==> src/rtl/alu_result_serializer_pkg.sv <==
// Shared types and sizing helpers for the ALU result serializer.
// State encoding, byte width, and byte-count/counter-width functions.
package alu_result_serializer_pkg;

    localparam int BYTE_W = 8;

    typedef enum logic [1:0] {
        IDLE    = 2'b00,
        SEND    = 2'b01,
        WAIT_HI = 2'b10,
        WAIT_LO = 2'b11
    } ser_state_t;

    function automatic int nbytes(input int width);
        return width / BYTE_W;
    endfunction

    function automatic int cnt_width(input int width);
        int n;
        n = width / BYTE_W;
        return (n > 1) ? $clog2(n) : 1;
    endfunction

endpackage

==> src/rtl/alu_result_serializer_hold_buf.sv <==
// One-entry pending buffer between the ALU result bus and the serializer.
// Ports: clk, rst (async low), load/din (write), take (read), dout, full, drop.
module result_hold_buf
    import alu_result_serializer_pkg::*;
#(
    parameter int WIDTH = 16
) (
    input  logic             clk,
    input  logic             rst,
    input  logic             load,
    input  logic             take,
    input  logic [WIDTH-1:0] din,
    output logic [WIDTH-1:0] dout,
    output logic             full,
    output logic             drop
);

    logic [WIDTH-1:0] pb;
    logic             pv;

    // A take in the same cycle frees the slot for the incoming word.
    assign drop = load && pv && !take;
    assign dout = pb;
    assign full = pv;

    always_ff @(posedge clk or negedge rst) begin
        if (!rst) begin
            pb <= '0;
            pv <= 1'b0;
        end else if (load && (!pv || take)) begin
            pb <= din;
            pv <= 1'b1;
        end else if (take) begin
            pv <= 1'b0;
        end
    end

endmodule

==> src/rtl/alu_result_serializer.sv <==
// Streams WIDTH-bit ALU results to the UART TX byte by byte, LSB first.
// Ports: clk, rst, res_in/res_valid, tx_busy, ovf_clr -> tx_data/tx_valid, ready, active, overflow.
module alu_result_serializer
    import alu_result_serializer_pkg::*;
#(
    parameter int WIDTH = 16
) (
    input  logic             clk,
    input  logic             rst,
    input  logic [WIDTH-1:0] res_in,
    input  logic             res_valid,
    input  logic             tx_busy,
    input  logic             ovf_clr,
    output logic [7:0]       tx_data,
    output logic             tx_valid,
    output logic             ready,
    output logic             active,
    output logic             overflow
);

    localparam int NB = nbytes(WIDTH);
    localparam int CW = cnt_width(WIDTH);
    localparam logic [CW-1:0] CNT_LAST = CW'(NB - 1);

    ser_state_t       state;
    logic [WIDTH-1:0] sr;
    logic [CW-1:0]    cnt;
    logic [WIDTH-1:0] pb_data;
    logic             pv;
    logic             direct;
    logic             load;
    logic             take;
    logic             drop;

    assign direct = res_valid && (state == IDLE) && !pv;
    assign load   = res_valid && !direct;
    // PB drains into SR after the last byte, or from IDLE if a word
    // landed in PB on the very edge the FSM went idle.
    assign take   = pv && ((state == IDLE) ||
                    ((state == WAIT_LO) && !tx_busy && (cnt == CNT_LAST)));

    assign ready  = !pv;
    assign active = (state != IDLE);

    result_hold_buf #(.WIDTH(WIDTH)) u_hold (
        .clk  (clk),
        .rst  (rst),
        .load (load),
        .take (take),
        .din  (res_in),
        .dout (pb_data),
        .full (pv),
        .drop (drop)
    );

    always_ff @(posedge clk or negedge rst) begin
        if (!rst) begin
            state    <= IDLE;
            sr       <= '0;
            cnt      <= '0;
            tx_data  <= '0;
            tx_valid <= 1'b0;
        end else begin
            tx_valid <= 1'b0;
            unique case (state)
                IDLE: begin
                    if (direct) begin
                        sr    <= res_in;
                        cnt   <= '0;
                        state <= SEND;
                    end else if (take) begin
                        sr    <= pb_data;
                        cnt   <= '0;
                        state <= SEND;
                    end
                end
                SEND: begin
                    if (!tx_busy) begin
                        tx_valid <= 1'b1;
                        tx_data  <= sr[BYTE_W-1:0];
                        state    <= WAIT_HI;
                    end
                end
                WAIT_HI: begin
                    if (tx_busy) state <= WAIT_LO;
                end
                WAIT_LO: begin
                    if (!tx_busy) begin
                        if (cnt != CNT_LAST) begin
                            sr    <= sr >> BYTE_W;
                            cnt   <= cnt + 1'b1;
                            state <= SEND;
                        end else if (pv) begin
                            sr    <= pb_data;
                            cnt   <= '0;
                            state <= SEND;
                        end else begin
                            cnt   <= '0;
                            state <= IDLE;
                        end
                    end
                end
            endcase
        end
    end

    // Set wins over clear.
    always_ff @(posedge clk or negedge rst) begin
        if (!rst)         overflow <= 1'b0;
        else if (drop)    overflow <= 1'b1;
        else if (ovf_clr) overflow <= 1'b0;
    end

endmodule

==> config.mk <==
export PLATFORM = asap7
export DESIGN_NAME = alu_result_serializer
export DESIGN_NICKNAME = d
export VERILOG_FILES = /design/src/rtl/alu_result_serializer_pkg.sv /design/src/rtl/alu_result_serializer_hold_buf.sv /design/src/rtl/alu_result_serializer.sv
export SDC_FILE = /design/constraint.sdc
export NUM_CORES = 1
export LEC_CHECK = 0
export CAP_MARGIN = 30
export CORE_ASPECT_RATIO = 1.4
export CORE_MARGIN = 2
export CORE_UTILIZATION = 30
export CORNER = WC
export DETAILED_ROUTE_END_ITERATION = 8
export DONT_BUFFER_PORTS = 1
export HOLD_SLACK_MARGIN = 8.0
export MAX_ROUTING_LAYER = M5
export PLACE_DENSITY_LB_ADDON = 0.25
export SLEW_MARGIN = 30
export SYNTH_ARGS = -nofsm -noshare
export SYNTH_HDL_FRONTEND = slang
export SYNTH_SLANG_ARGS = --single-unit
==> constraint.sdc <==
# times in ps, capacitances in fF
create_clock -name clk -period 510 [get_ports clk]
set_clock_uncertainty 10 [all_clocks]
set_input_delay 102 -clock clk [delete_from_list [all_inputs] [get_ports clk]]
set_output_delay 102 -clock clk [all_outputs]
set_load 1 [all_outputs]
; ---- Yosys cells after proc, flatten, opt, wreduce, memory -nomap -nowiden
; Index checks and enable logic that the tools add are counted.
[classes]
n_addsub = 1
mul = 0
n_div = 0
n_lt_le_gt_ge = 0
n_eq_ne = 8
n_shift = 0
n_mux = 24
n_bitwise = 1
reduce_logical = 24
[op_table]
columns = cell, count
row1 = $mux 16, 5
row2 = $pmux 16 s2, 1
row3 = $mux 1, 11
row4 = $mux 2, 5
row5 = $logic_and 1x1->1, 9
row6 = $pmux 2 s4, 1
row7 = $reduce_and 4->1, 2
row8 = $reduce_bool 2->1, 4
row9 = $ne 2x2->1 const B, 3
row10 = $ne 3x2->1 const B, 2
row11 = $eq 2x2->1 const B, 2
row12 = $logic_not 1->1, 4
row13 = $reduce_and 3->1, 1
row14 = $eq 2x1->1 const B, 1
row15 = $logic_not 2->1, 1
row16 = $logic_or 1x1->1, 2
row17 = $pmux 1 s2, 1
row18 = $reduce_and 2->1, 1
row19 = $add 1x1->1 const B, 1
row20 = $not 1->1, 1
[totals]
regBits = 46
latch_bits = 0
ram_bits = 0
rom_bits = 0
n_memories = 0

; ---- Longest topological paths before layout
; Gate-level depths: netlist (run 1).
[logic_depth]
word_depth = 8
ltp_mapped = 6
mapped_depth_nobuf = 4

; ---- By module
; From an unflattened synthesis (run 1), not the netlist that was laid out.
[unflattened]
hier_cells = 297
hier_area_um2 = 41.028
[modules_own_cells]
columns = mod, instances, cells_per_inst, area_each_um2
row1 = alu_result_serializer, 1, 219, 28.868
row2 = result_hold_buf, 1, 78, 12.160

; ---- Least setup slack after synthesis (run 1)
; OpenSTA, ideal clock, no wires.
[synth_path]
path_kind = register -> register
from = reg state[0]
to = reg sr[0]
t_arrival_ps = 358.9
path_slack_ps = 106.5
path_stages_with_launch = 7
n_path_buf = 2
synth_period_minus_slack_ps = 403.5
path_cell_list = DFFASRHQNx1 > BUFx6f > OR3x1 > AOI21x1 > BUFx2 > OR3x1 > OA31x2
[synth_via]
elab_chain_len = 7
elab_cells_between_ends = 15
classes_between = eq/ne: 4 / mux: 2 / reduce/logical: 9
[synth_lines]
columns = element, line_no
row1 = "start, declared", alu_result_serializer.sv:25  ; ser_state_t state;
row2 = "start signal, assigned", alu_result_serializer.sv:58  ; state <= IDLE;
row3 = "start signal, assigned", alu_result_serializer.sv:70  ; state <= SEND;
row4 = "start signal, assigned", alu_result_serializer.sv:74  ; state <= SEND;
row5 = $eq 2x2->1, "alu_result_serializer.sv:40, alu_result_serializer.sv:65"
row6 = $logic_and 1x1->1 (2 in a row), alu_result_serializer.sv:40  ; ((state == WAIT_LO) && !tx_busy && (cnt == CNT_LAST)));
row7 = $logic_or 1x1->1, alu_result_serializer.sv:39  ; assign take = pv && ((state == IDLE) ||
row8 = $logic_and 1x1->1, alu_result_serializer.sv:39
row9 = $ne 3x2->1 (no source line), n/a
row10 = $reduce_and 4->1 (no source line), n/a
row11 = "end signal, assigned", alu_result_serializer.sv:68  ; sr <= res_in;
row12 = "end signal, assigned", alu_result_serializer.sv:72  ; sr <= pb_data;
row13 = "end signal, assigned", alu_result_serializer.sv:90  ; sr <= sr >> BYTE_W;
row14 = "end, declared", alu_result_serializer.sv:26  ; logic [WIDTH-1:0] sr;
; Parallel ways exist; a longest one is shown, timed or not.
; A chain may end at the register's enable or synchronous reset.

; ---- Worst setup path after layout (run 1)
[layout_path]
from = reg state[0]
to = reg sr[14]
; The elaborated chain is that of the path after synthesis.

==> impl_metrics.yaml, run 1 <==
status:
  run_status: "finished clean"
grt:
  grt_pass1_wl_mm: 1.15
  grt_pass1_vias: 2164
  grt_start_max_net_pins: 47
  gr-total-overflow: 0
  grt.total_usage_pct: 5.12
setup_path:
  cp_cell_sequence: "AND4x1, INVx1, BUFx3, BUFx3, OA222x2, AOI21x1"
  cp_common_cell: "BUFx3"
  crit_path_start: "state[0]"
  worstPathMaxFanout: 10
  critical_path_class: "reg -> reg"
  arrival_ps: 521
  critical_path.max_stage_delay_ps: 151
  start_kind: "register"
  r2r-end: "sr[14]"
  reg2reg_slack_ps: 31
  required_ps: 552
  cp-end-kind: "register"
  slowest_stage: "DFFASRHQNx1"
  reg2reg_depth: 6
  r2r-start: "state[0]"
sta:
  final_hold_viol_count: 0
  setup_tns_ps: 0
  whs_ps: 14.1
  slew_headroom_pct: 54.3
  post-route-min-period_ps: 479
  rsz0062_at_grt: "false"
  setup_violations: 0
  tightest_slew_ps: 146
  worst_slack_ps: 31.2
  fmax_mhz: 2090
  slew_viol_final: 0
  fin_crit_sh_pct: 93.9
placement:
  gp_congestion: 0.565
  dp_hpwl_um: 557
  place_area_um2: 40.6
  numPortBuffers: 0
  dp_slack_ps: 28.2
clock_tree:
  cts_tree: "done"
  cts.htree.levels: 2
  cts_buffers: 5
  clkSinkCount: 46
  cts-root-buf: "BUFx4"
  cts-hold-fix-buffers: 2
  cts_buffer_depth: 2
  insertion_delay_ps: 84
  path_clk_slew_ps: 39
  cts_setup_buffers: 0
die:
  io_pins: 33
  fp.coreArea_um2: 120
  die_h_um: 17.1
  die_width_um: 13.4
  initial_core_util_pct: 30.8
  fp.dieArea_um2: 230
  rows: 48
synth:
  synth_seq_area_share_pct: 47.1
  syn_avg_cell_area_um2: 0.145
  yosysWarnings: 1
  synth.distinct_cells: 28
  postSynthCellCount: 256
  synthesis.area_um2: 37.0
  synth_seq_cells: 46
pwr:
  powerDensity_nw_per_um2: 11100
  leakagePower_nw: 336
  ir_drop_mv: 2.32
finish:
  drive_above_1_share_pct: 20.8
  fin_util_pct: 35.1
  syn2layout_area_growth_pct: 14.1
  final_nets: 323
  nFillCells: 609
  stdcell_area_um2: 42.2
  diodes: 0
worst_hold_path:
  min_to: "overflow"
  holdCritStartpoint: "ovf_clr"
  whs_path_depth: 2
  hold_path_class: "in -> reg"
drt:
  via_count: 2374
  post_drt_wl_per_cell_um: 1.83
  viasPerCell: 5.95
  drc: 0
  ant_nets: 0
  drtIter0Drc: 82
  drt_pass1_iterations: 4
  drt-total-wl_um: 729
flow_run:
  drv_cap: 0
-- area by class of cell --
cell class                      instances  area, um2  area share [%]
Inverter                               59       2.58            6.11
Timing Repair Buffer                   13       1.14            2.69
Tie cell                               46       2.01            4.76
Multi-Input combinational cell        131       15.3            36.2
Sequential cell                        46       17.4            41.3
Tap cell                               96       2.80            6.63
Clock buffer                            7      0.860            2.04
Clock inverter                          1      0.102           0.242
-- cell usage after synthesis --
cell / instances / area share [%]
OR2x2: 1 / 0.24
OAI21x1: 1 / 0.32
OA31x2: 8 / 4.7
OAI22x1: 9 / 3.5
OA211x2: 9 / 2.8
INVx1: 59 / 7.0
OR3x1: 10 / 2.4
XNOR2x2: 2 / 0.87
NAND2x2: 2 / 0.79
BUFx3: 3 / 0.71
NOR2x1: 1 / 0.24
AND4x1: 1 / 0.28
AOI21x1: 18 / 5.7
NOR2x2: 1 / 0.39
AO32x1: 1 / 0.32
AO31x2: 1 / 0.63
NAND2x1: 2 / 0.47
DFFASRHQNx1: 46 / 47
OR4x1: 1 / 0.28
TIEHIx1: 1 / 0.12
OA21x2: 9 / 2.5
AND3x1: 18 / 4.3
OA22x2: 1 / 0.39
AO22x1: 1 / 0.35
AO21x1: 26 / 6.1
BUFx6f: 3 / 1.2
OA222x2: 8 / 3.8
BUFx2: 13 / 2.6
-- worst max-delay path: cells and delay by family, from the launching register on --
kind	cells	cell delay, ps
buffers and inverters	3	137
AND/OR/NAND/NOR	1	75
flip-flops	1	151
AO/OA/AOI/OAI	2	71
-- cell usage in the layout, fill, tap and decap left out, drive strengths merged --
cell and count:
AND3 18, AND4 1, AO21 26, AO22 1, AO31 1, AO32 1, AOI21 18, BUF 20
DFFASRHQN 46, INV 60, NAND2 4, NOR2 2, OA21 9, OA211 9, OA22 1, OA222 8
OA31 8, OAI21 1, OAI22 9, OR2 1, OR3 10, OR4 1, TIEHI 46, XNOR2 2
-- registers in the layout, summed over array words and instances, names as in the netlist --
name	flops
sr	16
u_hold.full	1
tx_data	8
cnt	1
tx_valid	1
state	2
u_hold.dout	16
overflow	1
-- stage by stage --
step	power (W)	instances
finish	0.000471	399
CTS	0.000470	394
global placement	0.000413	384
detailed placement	0.000416	384
global route	0.000492	399
floorplan	0.000404	301
-- power breakdown --
group / total [W] / switching, W / internal (W) / leakage (nW)
Combinational: 0.000240 / 0.000120 / 0.000120 / 200
Sequential: 0.000179 / 0.0000287 / 0.000150 / 119
Clock: 0.0000524 / 0.0000272 / 0.0000252 / 16.6
Total: 0.000471 / 0.000175 / 0.000295 / 336
-- cell families (layout without fill, tap and decap cells) --
family          Yosys count  in the layout  synth area share (%)
buf+inv                  78             80                  11.4
other cells               1             46                 0.118
compound gates           92             92                  31.2
xor+xnor                  2              2                 0.866
flops                    46             46                  47.1
simple gates             37             37                  9.29
-- per-layer routing --
layer  global-route usage [%]  vias up  wire length (um)
M7                          -        -                 0
M6                          -        0                 0
M5                       2.66        0                63
M4                       1.77       26                61
M3                       7.89       96               359
M2                       7.00     1339               245
M1                          -      913                 -
-- worst max-delay path by stage --
stage                          end  slack, ps  cells past startpoint
CTS                 u_hold.dout[0]         25                      4
global placement    u_hold.dout[2]         36                      4
floorplan                    sr[0]        106                      6
finish                      sr[14]         31                      6
global route                 sr[6]         15                      4
detailed placement  u_hold.dout[0]         28                      4
Power figures use the tool's default switching activity.
==> inputs of run 2 (changes only) <==
Settings changed: CORE_MARGIN 2 to 2.5.
==> impl_metrics.yaml, run 2 (synthesized netlist as in run 1, its figures left out) <==
setup_path:
  reg2reg_depth: 4
  worstPathMaxFanout: 16
  critical_path.max_stage_delay_ps: 150
  crit_buf_inv: 0
  r2r-start: "state[1]"
  cp-end-kind: "register"
  r2r-end: "sr[1]"
  critical_path_class: "reg -> reg"
  reg2reg_slack_ps: 38
  arrival_ps: 517
  cp_top_family: "flip-flops"
  start_kind: "register"
  cp_cell_sequence: "NAND2x2, OAI22x1, NOR2x2, OA31x2"
  required_ps: 555
  slowest_stage: "DFFASRHQNx1"
clock_tree:
  cts-root-buf: "BUFx4"
  cts_setup_buffers: 0
  cts.htree.levels: 2
  clkSinkCount: 46
  cts_tree: "done"
  cts_buffers: 5
  cts_buffer_depth: 2
  cts-hold-fix-buffers: 1
  path_clk_slew_ps: 37
  insertion_delay_ps: 82
pwr:
  leakagePower_nw: 330
  clkPwrFrac_pct: 9.4
  comb_power_share_pct: 51.7
  seqPwrFrac_pct: 38.9
  internal-power_w: 0.000286
  powerDensity_nw_per_um2: 11000
  ir_drop_mv: 2.11
  p_sw_w: 0.000172
  switching_share_pct: 37.5
drt:
  drtIter0Drc: 43
  wl_m4_um: 75
  via_count: 2282
  drc: 0
  ant_nets: 0
  post_drt_wl_per_cell_um: 1.83
  wl_m3_um: 347
  drt_pass1_iterations: 4
  m2_length_um: 256
  viasPerCell: 5.76
  drt-total-wl_um: 725
finish:
  nFillCells: 571
  layoutNonFillerInstCount: 396
  syn2layout_area_growth_pct: 13.1
  drive_above_1_share_pct: 20.5
  layout_common_cells: "INVx1 (59), DFFASRHQNx1 (46), TIEHIx1 (46)"
  final_nets: 322
  stdcell_area_um2: 41.9
  final_common_cell: "INVx1"
  diodes: 0
status:
  run_status: "finished clean"
placement:
  numPortBuffers: 0
  dp_hpwl_um: 552
  dp_cells: 382
  place_area_um2: 40.5
  gp_congestion: 0.552
grt:
  grt_start_max_net_pins: 47
  grt_pass1_vias: 2163
  grt.total_usage_pct: 4.52
  gr-total-overflow: 0
  grt_pass1_wl_mm: 1.16
die:
  die_width_um: 14.4
  initial_core_util_pct: 31.2
  die_h_um: 18.1
  fp.dieArea_um2: 261
  fp.coreArea_um2: 119
  rows: 47
  io_pins: 33
worst_hold_path:
  hold_path_class: "in -> reg"
  holdCritStartpoint: "res_valid"
  whs_path_depth: 1
  min_to: "u_hold.full"
flow_run:
  drv_cap: 0
sta:
  fin_crit_sh_pct: 92.6
  setup_violations: 0
  final_hold_viol_count: 0
  tightest_slew_ps: 145
  setup_tns_ps: 0
  slew_headroom_pct: 54.8
  whs_ps: 14.7
  slew_viol_final: 0
  fmax_mhz: 2120
  post-route-min-period_ps: 472
  rsz0062_at_grt: "false"
## run 2: per-layer routing
| layer | share of wire (%) | global-route usage [%] |
|---|---|---|
| M7 | 0 | - |
| M4 | 10 | 2.09 |
| M6 | 0 | - |
| M2 | 35 | 6.54 |
| M5 | 6.3 | 1.69 |
| M3 | 48 | 6.74 |
## run 2: worst max path at each step
| stage | startpoint | endpoint | cells after the start |
|---|---|---|---|
| 6_report | state[1] | sr[1] | 4 |
| 5_1_grt | state[1] | sr[1] | 4 |
| 4_1_cts | state[0] | u_hold.dout[6] | 4 |
| 3_5_place_dp | state[0] | u_hold.dout[0] | 4 |
| 3_3_place_gp | state[0] | u_hold.dout[1] | 4 |
| 2_1_floorplan | state[0] | sr[0] | 6 |
## run 2: cell type report
cell class                      count  area, um2  share of cell area, %
Multi-Input combinational cell    131       15.3                   36.6
Sequential cell                    46       17.4                   41.6
Clock inverter                      1     0.0729                  0.174
Tap cell                           94       2.74                   6.55
Timing Repair Buffer               12       1.06                   2.54
Inverter                           59       2.58                   6.16
Clock buffer                        7      0.656                   1.57
Tie cell                           46       2.01                   4.81
## run 2: power groups by stage
stage	clock, W	combinational [W]	sequential [W]
6_report	0.0000432	0.000237	0.000179
5_1_grt	0.0000471	0.000254	0.000182
4_1_cts	0.0000443	0.000237	0.000179
3_5_place_dp	0	0.000234	0.000182
3_3_place_gp	0	0.000232	0.000181
2_1_floorplan	0	0.000232	0.000172
## run 2: per-stage QoR
step                      worst slack [ps]  utilization, %  power (W)
after global placement                39.8            34.2   0.000413
after CTS                             25.3            34.9   0.000460
after global routing                  15.0            35.3   0.000483
after detailed placement              29.3            34.2   0.000416
after floorplan                        106               -   0.000404
final                                 37.8            35.3   0.000459
